## src/rtl/chroni_text_fetch.sv

```systemverilog
// chroni_text_fetch: text-mode scanline fetcher for the chroni video path.
// Each line_start renders one scanline into the line buffer. Character codes
// are fetched into a local buffer on the first scanline of a text row. After
// that, one font byte per column is read and written out as an 8-pixel
// pattern plus colour indices.
// Optional feature: define CHRONI_TEXT_ATTR_EN to fetch a per-character
// attribute byte (fg = attr[3:0], bg = attr[7:4]) stored COLS bytes after
// each row's codes. The row stride then doubles to 2*COLS.
module chroni_text_fetch #(
  parameter int COLS        = 80,
  parameter int FONT_H_LOG2 = 3,
  parameter int ADDR_W      = 16,
  parameter int LB_ADDR_W   = 11
) (
  input  logic                 sys_clk,
  input  logic                 reset,
  input  logic                 frame_start,
  input  logic                 line_start,
  input  logic                 lb_half,
  input  logic [ADDR_W-1:0]    text_base,
  input  logic [ADDR_W-1:0]    font_base,
  input  logic [7:0]           fg_default,
  input  logic [7:0]           bg_default,
  output logic [ADDR_W-1:0]    addr_out,
  output logic                 rd_req,
  input  logic                 rd_ack,
  input  logic [7:0]           data_in,
  output logic                 dma_req,
  output logic                 lb_wr_en,
  output logic [LB_ADDR_W-1:0] lb_wr_addr,
  output logic [7:0]           lb_wr_pattern,
  output logic [7:0]           lb_wr_fg,
  output logic [7:0]           lb_wr_bg,
  input  logic                 lb_wr_busy,
  output logic                 line_done,
  output logic                 overrun
);

  localparam int COL_W  = (COLS > 1) ? $clog2(COLS) : 1;
  localparam int SCAN_W = (FONT_H_LOG2 > 0) ? FONT_H_LOG2 : 1;
`ifdef CHRONI_TEXT_ATTR_EN
  localparam int ROW_STRIDE = 2 * COLS;
`else
  localparam int ROW_STRIDE = COLS;
`endif
  localparam logic [COL_W-1:0]     LAST_COL  = COL_W'(COLS - 1);
  localparam logic [SCAN_W-1:0]    LAST_SCAN = SCAN_W'((1 << FONT_H_LOG2) - 1);
  localparam logic [ADDR_W-1:0]    COLS_A    = ADDR_W'(COLS);
  localparam logic [ADDR_W-1:0]    STRIDE_A  = ADDR_W'(ROW_STRIDE);
  localparam logic [LB_ADDR_W-1:0] HALF_PIX  = LB_ADDR_W'(COLS * 8);

`ifdef CHRONI_TEXT_ATTR_EN
  typedef enum logic [2:0] {
    IDLE, CHR_REQ, CHR_WAIT, ATTR_REQ, ATTR_WAIT, FNT_REQ, FNT_WAIT, WR
  } state_t;
`else
  typedef enum logic [2:0] {
    IDLE, CHR_REQ, CHR_WAIT, FNT_REQ, FNT_WAIT, WR
  } state_t;
`endif

  state_t               state;
  logic [COL_W-1:0]     col;
  logic [SCAN_W-1:0]    scan;
  logic [ADDR_W-1:0]    row_addr;
  logic [ADDR_W-1:0]    font_base_q;
  logic [LB_ADDR_W-1:0] base_pix;
  logic [7:0]           pattern;
  logic [7:0]           charbuf [COLS];

  logic [ADDR_W-1:0]    chr_addr;
  logic [ADDR_W-1:0]    font_addr;
  logic [LB_ADDR_W-1:0] wr_addr;
  logic                 chr_we;

  // Address arithmetic wraps at the port widths; all 8 code bits select a glyph.
  always_comb begin
    chr_addr  = row_addr + ADDR_W'(col);
    font_addr = font_base_q + (ADDR_W'(charbuf[col]) << FONT_H_LOG2) + ADDR_W'(scan);
    wr_addr   = base_pix + (LB_ADDR_W'(col) << 3);
    chr_we    = (state == CHR_WAIT) && rd_ack && !frame_start && !line_start;
  end

  // Character code buffer, filled on the first scanline of each text row.
  always_ff @(posedge sys_clk) begin
    if (chr_we) charbuf[col] <= data_in;
  end

`ifdef CHRONI_TEXT_ATTR_EN
  logic [7:0] attrbuf [COLS];
  logic       attr_we;
  logic       unused_defaults;

  // Attribute capture strobe; default colours are superseded by attributes.
  always_comb begin
    attr_we         = (state == ATTR_WAIT) && rd_ack && !frame_start && !line_start;
    unused_defaults = ^{fg_default, bg_default};
  end

  // Attribute buffer, filled alongside the character codes.
  always_ff @(posedge sys_clk) begin
    if (attr_we) attrbuf[col] <= data_in;
  end
`endif

  // Fetch sequencer: frame_start outranks line_start, which outranks the FSM.
  always_ff @(posedge sys_clk or posedge reset) begin
    if (reset) begin
      state         <= IDLE;
      col           <= '0;
      scan          <= '0;
      row_addr      <= '0;
      font_base_q   <= '0;
      base_pix      <= '0;
      pattern       <= '0;
      addr_out      <= '0;
      rd_req        <= 1'b0;
      dma_req       <= 1'b0;
      lb_wr_en      <= 1'b0;
      lb_wr_addr    <= '0;
      lb_wr_pattern <= '0;
      lb_wr_fg      <= '0;
      lb_wr_bg      <= '0;
      line_done     <= 1'b0;
      overrun       <= 1'b0;
    end else begin
      lb_wr_en  <= 1'b0;
      line_done <= 1'b0;
      overrun   <= 1'b0;
      if (frame_start) begin
        rd_req   <= 1'b0;
        dma_req  <= 1'b0;
        row_addr <= text_base;
        scan     <= '0;
        col      <= '0;
        state    <= IDLE;
      end else if (line_start) begin
        // A line still in flight is dropped; scan and row_addr stay put.
        overrun     <= (state != IDLE);
        rd_req      <= 1'b0;
        col         <= '0;
        base_pix    <= lb_half ? HALF_PIX : '0;
        font_base_q <= font_base;
        dma_req     <= 1'b1;
        state       <= (scan == '0) ? CHR_REQ : FNT_REQ;
      end else begin
        case (state)
          IDLE: ;
          CHR_REQ: begin
            addr_out <= chr_addr;
            rd_req   <= 1'b1;
            state    <= CHR_WAIT;
          end
          CHR_WAIT: begin
            if (rd_ack) begin
              rd_req <= 1'b0;
`ifdef CHRONI_TEXT_ATTR_EN
              state  <= ATTR_REQ;
`else
              if (col == LAST_COL) begin
                col   <= '0;
                state <= FNT_REQ;
              end else begin
                col   <= col + 1'b1;
                state <= CHR_REQ;
              end
`endif
            end
          end
`ifdef CHRONI_TEXT_ATTR_EN
          ATTR_REQ: begin
            addr_out <= chr_addr + COLS_A;
            rd_req   <= 1'b1;
            state    <= ATTR_WAIT;
          end
          ATTR_WAIT: begin
            if (rd_ack) begin
              rd_req <= 1'b0;
              if (col == LAST_COL) begin
                col   <= '0;
                state <= FNT_REQ;
              end else begin
                col   <= col + 1'b1;
                state <= CHR_REQ;
              end
            end
          end
`endif
          FNT_REQ: begin
            addr_out <= font_addr;
            rd_req   <= 1'b1;
            state    <= FNT_WAIT;
          end
          FNT_WAIT: begin
            if (rd_ack) begin
              rd_req  <= 1'b0;
              pattern <= data_in;
              state   <= WR;
            end
          end
          WR: begin
            if (!lb_wr_busy) begin
              lb_wr_en      <= 1'b1;
              lb_wr_addr    <= wr_addr;
              lb_wr_pattern <= pattern;
`ifdef CHRONI_TEXT_ATTR_EN
              lb_wr_fg      <= {4'b0, attrbuf[col][3:0]};
              lb_wr_bg      <= {4'b0, attrbuf[col][7:4]};
`else
              lb_wr_fg      <= fg_default;
              lb_wr_bg      <= bg_default;
`endif
              if (col == LAST_COL) begin
                dma_req   <= 1'b0;
                line_done <= 1'b1;
                col       <= '0;
                state     <= IDLE;
                if (scan == LAST_SCAN) begin
                  scan     <= '0;
                  row_addr <= row_addr + STRIDE_A;
                end else begin
                  scan <= scan + 1'b1;
                end
              end else begin
                col   <= col + 1'b1;
                state <= FNT_REQ;
              end
            end
          end
          default: state <= IDLE;
        endcase
      end
    end
  end

endmodule

```

## config.mk

```make
export PLATFORM = asap7
export DESIGN_NAME = chroni_text_fetch
export DESIGN_NICKNAME = d
export VERILOG_FILES = /design/src/rtl/chroni_text_fetch.sv
export SDC_FILE = /design/constraint.sdc
export NUM_CORES = 1
export LEC_CHECK = 0
export ABC_AREA = 1
export BUFFER_PORTS_ARGS = -buffer_cell BUFx2_ASAP7_75t_R
export CELL_PAD_IN_SITES_DETAIL_PLACEMENT = 0
export CELL_PAD_IN_SITES_GLOBAL_PLACEMENT = 1
export CORE_MARGIN = 1
export CORE_UTILIZATION = 35
export CORNER = BC
export DETAILED_ROUTE_END_ITERATION = 12
export PLACE_DENSITY_LB_ADDON = 0.2
export SKIP_CTS_REPAIR_TIMING = 1
export SLEW_MARGIN = 10
export SYNTH_ARGS = -nofsm -noshare
export SYNTH_HDL_FRONTEND = slang
export SYNTH_SLANG_ARGS = --single-unit
```

## constraint.sdc

```tcl
# times in ps, capacitances in fF
create_clock -name sys_clk -period 570 [get_ports sys_clk]
set_input_delay 0 -clock sys_clk [delete_from_list [all_inputs] [get_ports sys_clk]]
set_output_delay 0 -clock sys_clk [all_outputs]
set_load 0.5 [all_outputs]
```

* After elaboration in Yosys (flattened, before gate mapping)
Memory sizes are Yosys's and may differ from the RTL's.
Cells that the tools add are included.
** Operators by class
- Add/subtract/negate cells :: 7
- Equality and inequality tests :: 15
- Multiplexer cells :: 51
- Bitwise gates (word level) :: 3
- Reductions and logical operators :: 28
** Operators by type and width (number)
- $mux 16 :: 6
- $mux 7 :: 5
- $mux 3 :: 11
- $pmux 16 s2 :: 1
- $mux 1 :: 21
- $pmux 3 s6 :: 1
- $add 16x11->16 :: 1
- $add 16x3->16 :: 1
- $add 16x7->16 :: 1
- $add 16x7->16 const B :: 1
- $reduce_and 4->1 :: 4
- $pmux 7 s2 :: 1
- $ne 4x4->1 const B :: 3
- $add 11x10->11 :: 1
- $mux 10 :: 1
- $eq 3x3->1 const B :: 3
- $reduce_and 3->1 :: 3
- $reduce_bool 3->1 :: 3
- $reduce_bool 2->1 :: 4
- $reduce_bool 4->1 :: 2
- $add 7x1->7 const B :: 1
- $eq 7x7->1 const B :: 1
- $eq 3x2->1 const B :: 2
- $logic_not 3->1 :: 2
- 13 further kinds :: 24
** Word-level totals
- Flip-flop bits (word level) :: 120
- Memory bits (writable) :: 640
- Input port bits :: 63
- Output and inout port bits :: 56
- Memories :: 1
** Memory list
- charbuf :: words 80, width 8, rd ports 1, clocked after memory_dff 0, write ports 1, line 69 : logic [7:0] charbuf [COLS];

* Logic depth before layout (Yosys ltp)
Gate-level depths: netlist (run 1).
- Depth in word-level cells :: 7
- Gate-level depth with buffers :: 22

* Least setup slack after synthesis (run 1)
No wires, ideal clock.
- Path type :: register to register
- From :: reg col[0]
- To :: reg addr_out[15]
- Setup time :: 15.1 ps
- Data arrival time :: 412.4 ps
- Required time :: 554.9 ps
- Path slack :: 142.6 ps
- Cell stages (with the launch flop) :: 22
- Path buffers :: 5
- Period minus slack after synthesis :: 427.4 ps
- Path through :: DFFASRHQNx1 BUFx6f BUFx6f BUFx3 BUFx6f BUFx4f NOR2x1 FAx1 INVx1 AO21x1 AO21x1 NAND2x1 AOI22x1 FAx1 NOR2x1 AND3x1 AND3x1 AND3x1 AND3x1 OA21x2 NOR2x1 AOI21x1
** Between the ends
- Word-level cells in the longest chain between the ends :: 4
** RTL lines
- start, declared :: line 63 : logic [COL_W-1:0] col;
- start signal, assigned :: line 164 : col <= col + 1'b1;
- start signal, assigned :: line 225 : col <= col + 1'b1;
- $mem_v2 80x8
- $add 16x11->16 :: line 79 : font_addr = font_base_q + (ADDR_W'(charbuf[col]) << FONT_H_LOG2) + ADDR_W'(scan);
- $add 16x3->16 :: line 79
- $pmux 16 s2 (*) :: line 147 : case (state)
- end signal, assigned :: line 150 : addr_out <= chr_addr;
- end signal, assigned :: line 190 : addr_out <= font_addr;
- end, declared :: line 24 : output logic [ADDR_W-1:0] addr_out,
Every way passes the cells marked *; elsewhere a longest branch is shown, timed or not.
A chain may end at the register's enable or synchronous reset.

* Worst setup path after layout (run 1)
- From :: reg col[0]
- To :: reg addr_out[12]
Same word-level chain as after synthesis.

==> impl_metrics.yaml, run 1 <==
outcome:
  outcome: "completed"
timing:
  maxSlewHeadroom_pct: 12.10
  worst_pin_slew_ps: 281.3
  fin_worst_skew_ps: 8.582
  finalHoldViolations: 0
  holdWs_ps: 3.591
  setup_violations: 0
  max_freq_mhz: 1970
  finalCriticalPeriod_ps: 507.7
  tns_ps: 0
  finalCritPeriodShare_pct: 89.08
  rsz0062_at_grt: "no"
  slew_violations: 0
detailed_routing:
  drtAntennaViolNets: 0
  wl_m4_um: 792
  vias: 38997
  drc_errors: 0
  drt-total-wl_um: 15490
  dr_wl_m3_um: 7641
  drtPass1Iterations: 4
  via_per_inst: 7.429
  wl_per_cell_um: 2.951
  drt_iter0_drc: 760
  wl_m2_um: 6808
clock_tree:
  cts_buffers: 43
  cts_max_path_buffers: 3
  path_clk_slew_ps: 14
  htree_num_levels: 2
  clk_latency_ps: 80
  cts_tree: "done"
  root_buffer: "BUFx8"
  cts_sinks: 747
logic_synthesis:
  synth.top_cell.area_share_pct: 33.23
  netlist_instances: 4466
  synth_seq_cells: 747
  synth_area_leaders: "DFFHQNx1, NOR2x1, AO21x1"
  yosys_warnings: 1
  async_reset_ff_share_pct: 14.32
  yosysMostFrequentCell: "NOR2x1"
  synth_area_leader_cell: "DFFHQNx1"
  ys_types: 42
  synth-main-ff-cell: "DFFHQNx1"
  netlist_area_um2: 561.6
  synth_area_per_cell_um2: 0.1257
  synthTopCellsByCount: "NOR2x1, AO21x1, DFFHQNx1, NAND2x1, INVx1"
  synth.yosys.seq_area_share_pct: 40.46
global_route:
  grtUsageTotal_pct: 10.07
  busiest_layer: "M2"
  grt_pass1_vias: 31882
  grt_pass1_wl_um: 21400
  grt_use_m2_pct: 25.34
  grt.overflow.total: 0
  grt_util_m3_pct: 20.80
  grt.m4_usage_pct: 1.364
  grt_max_degree: 108
worst_setup_path:
  cp_max_fo: 70
  worstSetupStartpoint: "col[0]"
  crit_type: "reg -> reg"
  timing.rr.start: "col[0]"
  required_ps: 630
  crit_arrival_ps: 568
  r2r_cells: 19
  worstSetupStartpointType: "register"
  crit_path_end_kind: "register"
pwr:
  p_total_mw: 4.351
  ir_worst_vdd_uv: 2796
  powerDensity_nw_per_um2: 7123
  p_leak_nw: 392.4
floorplanning:
  die_y_um: 42.06
  io_pins: 119
  die-width_um: 42.06
  num_rows: 148
  dieArea_um2: 1769
  start_util_pct: 35.12
  core-area_um2: 1599
run:
  cap_violations: 0
finish:
  nets: 4915
  fillers: 7944
  drive_gt1_share_pct: 21.34
  area_growth_pct: 8.765
  final_area_um2: 610.8
  antenna_cells: 0
placement:
  dpl_cell_area_um2: 566.0
  gp_congestion: 0.5743
  port_buffers: 115
  dp_hpwl_um: 9801
hold_path:
  hold_start: "data_in[0]"
  hold_depth: 4
  hold_path_class: "in -> reg"
logic make-up after synthesis:
kind of cell	count (synthesis)	share of synthesized area, %
AND/OR/NAND/NOR	1478	23.99
flip-flops	747	40.46
adder cells (fa/ha/maj)	6	0.2181
buffers and inverters	756	8.145
XOR/XNOR	11	0.3142
AO/OA/AOI/OAI	1466	26.86
other	2	0.01558
layout by cell type (no fill, tap or decap), drive strengths merged:
cell type | Yosys | final
NOR2 | 729 | 729
AO21 | 657 | 657
DFFHQN | 640 | 640
BUF | 316 | 605
NAND2 | 528 | 528
INV | 440 | 455
OA21 | 284 | 284
AOI21 | 226 | 226
OAI21 | 226 | 226
DFFASRHQN | 107 | 107
TIEHI | 1 | 107
AND2 | 87 | 87
AND3 | 57 | 57
NAND3 | 40 | 40
AOI211 | 33 | 33
NOR3 | 21 | 21
OR2 | 11 | 11
OAI22 | 11 | 11
XOR2 | 10 | 10
AOI221 | 6 | 6
AOI22 | 6 | 6
FA | 6 | 6
AO32 | 5 | 5
OR3 | 4 | 4
OA211 | 4 | 4
AO221 | 3 | 3
AO22 | 3 | 3
TIELO | 1 | 3
OA22 | 2 | 2
AND5 | 1 | 1
XNOR2 | 1 | 1
layout make-up:
cell class | count | area, µm² | share of cell area (%)
Tap cell | 371 | 10.82 | 1.771
Inverter | 440 | 19.54 | 3.199
Clock buffer | 62 | 17.10 | 2.800
Multi-Input combinational cell | 2961 | 288.6 | 47.24
Tie cell | 110 | 4.811 | 0.7877
Sequential cell | 747 | 227.2 | 37.20
Timing Repair Buffer | 543 | 41.63 | 6.815
Clock inverter | 15 | 1.152 | 0.1886
registers in the layout, summed over array words and instances, names as in the netlist, 8 cells and up:
name           cells
charbuf          640
addr_out          16
font_base_q       16
row_addr          16
lb_wr_addr         8
lb_wr_bg           8
lb_wr_fg           8
lb_wr_pattern      8
pattern            8
layer usage:
metal	part of all wire [%]	vias up
M1	-	14986
M2	44	22458
M3	49	1418
M4	5.1	135
M5	1.6	0
M6	0	0
M7	0	-
final timing paths:
| check | end | slack (ps) |
|---|---|---|
| worst max-delay path | addr_out[12] | 62 |
| worst min-delay path | charbuf[32][0] | 4 |
| worst max register to register | addr_out[12] | 62 |
| worst min register to register | addr_out[1] | 39 |
| max in group asynchronous | lb_wr_fg[2] | 505 |
| min in group asynchronous | lb_wr_addr[8] | 14 |
worst max-delay path: stages (launching register included):
cell	delay, ps
DFFASRHQNx1	55
BUFx6f	34
NAND2x2	37
BUFx6f	31
OAI21x1	14
NOR2x1	13
AOI21x1	11
NAND2x1	20
NAND2x1	14
OAI21x1	17
NAND2x1	10
NOR2x1	18
FAx1	26
NAND3x1	24
OAI21x1	21
AOI21x1	21
OAI21x1	10
NOR2x1	9
OAI21x1	9
AOI21x1	12
through the flow:
stage / std cells / worst slack, ps / util [%]
6_report: 5249 / 62.26 / 38.20
5_1_grt: 5249 / 51.11 / 38.20
4_1_cts: 4888 / 94.25 / 36.54
3_5_place_dp: 4811 / 95.17 / 35.40
3_3_place_gp: 4811 / 102.1 / 35.40
2_1_floorplan: 4574 / 142.6 / -
power breakdown:
part	switching, mW	internal, mW	total (mW)
Combinational	0.440	0.282	0.723
Sequential	0.0375	1.98	2.02
Clock	0.754	0.858	1.61
(Power assumes the default switching activity.)
==> run 2, diff against run 1 <==
clock period = 442 ps   (was 570 ps; I/O delays follow)
==> run 2 against run 1 <==
Effect of this change:
- cell count up 1.8%
- global-route usage about the same
- combinational power up 30%
- clock skew up 0.43 ps
- die area unchanged
- non-clock buffer count up 91
- critical path type unchanged
- highest routed layer unchanged
==> impl_metrics.yaml, run 2 (same netlist as run 1, synthesis figures left out) <==
outcome:
  outcome: "completed"
detailed_routing:
  vias: 39412
  wl_m2_um: 6803
  wl_per_cell_um: 2.895
  drtPass1Iterations: 4
  drt-total-wl_um: 15460
  drt_iter0_drc: 624
  via_per_inst: 7.379
  drtAntennaViolNets: 0
  drc_errors: 0
  wl_m4_um: 842
  dr_wl_m3_um: 7650
worst_setup_path:
  crit_path_end_kind: "register"
  crit_type: "reg -> reg"
  cp_max_fo: 24
  crit_arrival_ps: 490
  worstSetupStartpointType: "register"
  required_ps: 503
pwr:
  ir_worst_vdd_uv: 4201
  p_total_mw: 5.591
  powerDensity_nw_per_um2: 9024
  p_leak_nw: 404.1
placement:
  gp_congestion: 0.5639
  dp_hpwl_um: 10270
  port_buffers: 115
finish:
  largest_reg_flops: 640
  area_growth_pct: 10.32
  fillers: 7927
  drive_gt1_share_pct: 22.88
  layout_common_cells: "NOR2x1, AO21x1, DFFHQNx1"
  antenna_cells: 0
  largest-register: "charbuf"
  final_common_cell: "NOR2x1"
  nets: 5006
timing:
  max_freq_mhz: 2331
  worst_pin_slew_ps: 240.2
  maxSlewHeadroom_pct: 24.95
  finalCritPeriodShare_pct: 97.04
  tns_ps: 0
  fin_worst_skew_ps: 9.012
  rsz0062_at_grt: "no"
  setup_violations: 0
  finalCriticalPeriod_ps: 428.9
  finalHoldViolations: 0
  slew_violations: 0
global_route:
  grt_pass1_wl_um: 21430
  grtUsageTotal_pct: 10.06
  grt.overflow.total: 0
  grt_max_degree: 63
  grt_pass1_vias: 31794
floorplanning:
  num_rows: 148
  die_y_um: 42.06
  dieArea_um2: 1769
  die-width_um: 42.06
  io_pins: 119
  core-area_um2: 1599
  start_util_pct: 35.12
clock_tree:
  cts_sinks: 747
  cts_tree: "done"
  htree_num_levels: 2
  cts_max_path_buffers: 3
  root_buffer: "BUFx8"
  path_clk_slew_ps: 14
  cts_buffers: 43
  clk_latency_ps: 81
run:
  cap_violations: 0
hold_path:
  hold_path_class: "in -> reg"
run 2: changes by cell type in the layout (fill, tap and decap cells not counted), sizes merged:
cell,previous run,this run
CKINVDC,0,1
BUF,605,696
run 2: metal layers:
metal	up-vias	share of wire [%]	track usage, %
M4	117	5.4	1.487
M3	1490	49	20.85
M6	0	0	0
M2	22637	44	25.37
M1	15168	-	-
M5	0	1.1	1.043
M7	-	0	0
run 2: metrics by stage:
| stage | cells | hold WS (ps) | area [µm²] | worst slack (ps) | utilization, % |
|---|---|---|---|---|---|
| after floorplan | 4574 | 1.680 | 566.3 | 14.57 | - |
| after global placement | 4877 | 14.18 | 572.7 | 22.75 | 35.82 |
| after detailed placement | 4877 | 14.15 | 572.7 | 21.44 | 35.82 |
| after CTS | 4955 | -82.51 | 590.9 | 17.93 | 36.95 |
| after global routing | 5341 | 0.4577 | 619.5 | 0.2442 | 38.75 |
| final | 5341 | 4.870 | 619.5 | 13.06 | 38.75 |
run 2: final timing paths:
path | from | to | slack [ps] | cells after the start
max in group asynchronous | reset | font_base_q[8] | 349 | 9
min in group asynchronous | reset | font_base_q[9] | 12 | 8
worst max-delay path | col[1] | addr_out[14] | 13 | 19
worst max register to register | col[1] | addr_out[14] | 13 | 19
worst min-delay path | text_base[15] | row_addr[15] | 5 | 9
worst min register to register | addr_out[1] | addr_out[1] | 39 | 1
run 2: cell type report:
type / instances / area (µm²) / area share [%]
clock inverters: 16 / 1.589 / 0.2565
flip-flops and latches: 747 / 227.2 / 36.67
repair buffers: 634 / 50.24 / 8.110
tie cells: 110 / 4.811 / 0.7766
multi-input cells: 2961 / 288.8 / 46.61
inverters: 440 / 19.54 / 3.154
clock buffers: 62 / 16.56 / 2.673
well taps: 371 / 10.82 / 1.746
run 2: critical path, stage by stage, from the launching register on:
cell and delay, ps:
DFFASRHQNx1 54, INVx5 19, NAND2x2 35, BUFx6f 26, NOR2x1 18, AOI211x1 19, NOR2x1 20, NOR2x1 12
NAND2x1 14, AND2x2 21, OAI21x1 19, NAND2x2 15, BUFx3 18, NOR2x2 13, INVx1 14, NOR2x1 12
NAND3x1 9, AOI21x1 11, OAI21x1 10, AOI21x1 11
run 2: report_power, final:
| group | leakage, nW | switching [mW] | internal [mW] | total, mW |
|---|---|---|---|---|
| Combinational | 286 | 0.567 | 0.373 | 0.940 |
| Clock | 17.4 | 0.977 | 1.07 | 2.05 |
| Sequential | 101 | 0.0490 | 2.55 | 2.60 |
==> run 3, diff against run 2 <==
CORE_UTILIZATION = 30   (was 35)
HOLD_SLACK_MARGIN = 6.0   (was unset)
==> run 3 against run 2 <==
Effect of this change:
- clock-buffer cell count up 8
- register-to-register slack better by 4 ps
- via count shrank 0.13%
- sequential power is essentially flat
- critical path depth stayed put
- design area is 0.71% higher
- core utilization is 5.1 points lower
==> impl_metrics.yaml, run 3 (same netlist as run 1, synthesis figures left out) <==
worst_setup_path:
  cpPeakStageDelay_ps: 53
  worstPathCellList: "INVx5 > BUFx6f > AO21x1 > AOI21x1 > NOR2x1 > NOR2x1 > NOR2x1 > NAND2x1 > AND2x2 > OAI21x1 > NAND2x2 > NOR2x2 > NAND2x2 > INVx2 > NAND2x1 > NAND2x1 > AOI21x1 > OAI21x1 > AOI21x1"
  required_ps: 500
  crit_arrival_ps: 483
  cp_max_fo: 38
  r2r_end: "addr_out[9]"
  timing.rr.start: "col[1]"
  crit_path_end_kind: "register"
  r2r_cells: 19
  crit_type: "reg -> reg"
  worst_path_max_delay_cell: "DFFASRHQNx1"
  r2r_slack_ps: 17
  worstSetupStartpointType: "register"
timing:
  finalCritPeriodShare_pct: 96.20
  slew_violations: 0
  max_freq_mhz: 2352
  tns_ps: 0
  setup_violations: 0
  rsz0062_at_grt: "no"
  fin_worst_skew_ps: 9.496
  finalCriticalPeriod_ps: 425.2
  worst_pin_slew_ps: 221.8
  maxSlewHeadroom_pct: 30.69
  holdWs_ps: 9.505
  finalHoldViolations: 0
  setup_ws_ps: 16.82
clock_tree:
  clk_latency_ps: 73
  cts_sinks: 747
  cts_max_path_buffers: 3
  path_clk_slew_ps: 13
  cts_buffers: 44
  cts_tree: "done"
  root_buffer: "BUFx16f"
  htree_num_levels: 2
pwr:
  ir_worst_vdd_uv: 7179
  p_comb_share_pct: 15.6
  switching_share_pct: 26.72
  powerDensity_nw_per_um2: 9642
  p_total_mw: 6.016
  power.switching_mw: 1.608
  p_seq_share_pct: 43.3
  p_clk_share_pct: 41.1
  p_leak_nw: 408.5
  p_int_mw: 4.408
placement:
  gp_congestion: 0.5616
  dp.cells: 4899
  port_buffers: 115
  dp_hpwl_um: 10450
  dp_slack_ps: 13.64
  dpl_cell_area_um2: 573.1
hold_path:
  hold_path_class: "in -> reg"
  min_delay_worst_endpoint: "charbuf[62][2]"
  hold_start: "data_in[2]"
  hold_depth: 4
finish:
  largest_reg_flops: 640
  drive_gt1_share_pct: 22.68
  layoutNonFillerInstCount: 5355
  layout_common_cells: "NOR2x1, AO21x1, DFFHQNx1"
  nets: 4991
  seqCellArea_um2: 227.2
  fillers: 8781
  antenna_cells: 0
  multi_input_area_um2: 288.6
  final_common_cell: "NOR2x1"
  area_growth_pct: 11.10
  final_area_um2: 623.9
  final_util_pct: 33.64
  largest-register: "charbuf"
floorplanning:
  dieArea_um2: 2049
  start_util_pct: 30.28
  core-area_um2: 1855
  die-width_um: 45.27
  die_y_um: 45.27
  io_pins: 119
  num_rows: 159
global_route:
  grt.overflow.total: 0
  grt_pass1_wl_um: 21910
  grt_max_degree: 62
  grtUsageTotal_pct: 8.849
  grt_pass1_vias: 31967
detailed_routing:
  drtAntennaViolNets: 0
  via_per_inst: 7.350
  drt-total-wl_um: 15960
  vias: 39360
  drtPass1Iterations: 4
  wl_per_cell_um: 2.980
  drc_errors: 0
  drt_iter0_drc: 587
run:
  cap_violations: 0
outcome:
  outcome: "completed"
-- run 3: cell types whose count changed in the layout (fill, tap and decap cells not counted), moves of 3 or more --
cell     delta
AND2x2      +4
AND2x4      -4
INVx2       -3
BUFx3       -4
BUFx2       +3
BUFx16f    -34
BUFx8       -9
BUFx4f      -4
BUFx24     +39
-- run 3: worst max path at each step --
| stage | slack [ps] | start | end |
|---|---|---|---|
| after global routing | 6 | col[1] | addr_out[9] |
| after CTS | 9 | col[0] | addr_out[10] |
| after floorplan | 15 | col[0] | addr_out[15] |
| after global placement | 18 | col[0] | addr_out[9] |
| after detailed placement | 14 | col[0] | addr_out[9] |
| final | 17 | col[1] | addr_out[9] |
-- run 3: power by group through the flow --
stage               Clock (mW)  Sequential [mW]  Combinational, mW
global route              2.58             2.60              0.988
finish                    2.47             2.60              0.940
global placement             0             2.69              0.862
CTS                       2.50             2.60              0.862
detailed placement           0             2.69              0.860
floorplan                    0             2.68              0.707
-- run 3: per-layer routing --
layer	vias up	share of wire [%]	routed length [µm]	track usage [%]
M7	-	0	0	0
M6	0	0	0	0
M5	0	1.1	169	0.8370
M4	115	5.2	834	1.512
M3	1326	48	7645	17.70
M2	22780	46	7310	22.94
M1	15139	-	-	-
-- run 3: critical path: cells and delay by family, from the launching register on --
family / cells / cell delay [ps]
AOI/OAI and AO/OA: 6 / 95
buffers and inverters: 3 / 56
DFF: 1 / 53
and+or+nand+nor: 10 / 151
-- run 3: area by class of cell --
type / count / share of cell area (%)
clock buffers: 70 / 3.536
multi-input cells: 2961 / 46.25
inverters: 440 / 3.131
tie cells: 110 / 0.7712
repair buffers: 618 / 7.833
flip-flops and latches: 747 / 36.41
clock inverters: 11 / 0.2080
well taps: 398 / 1.860
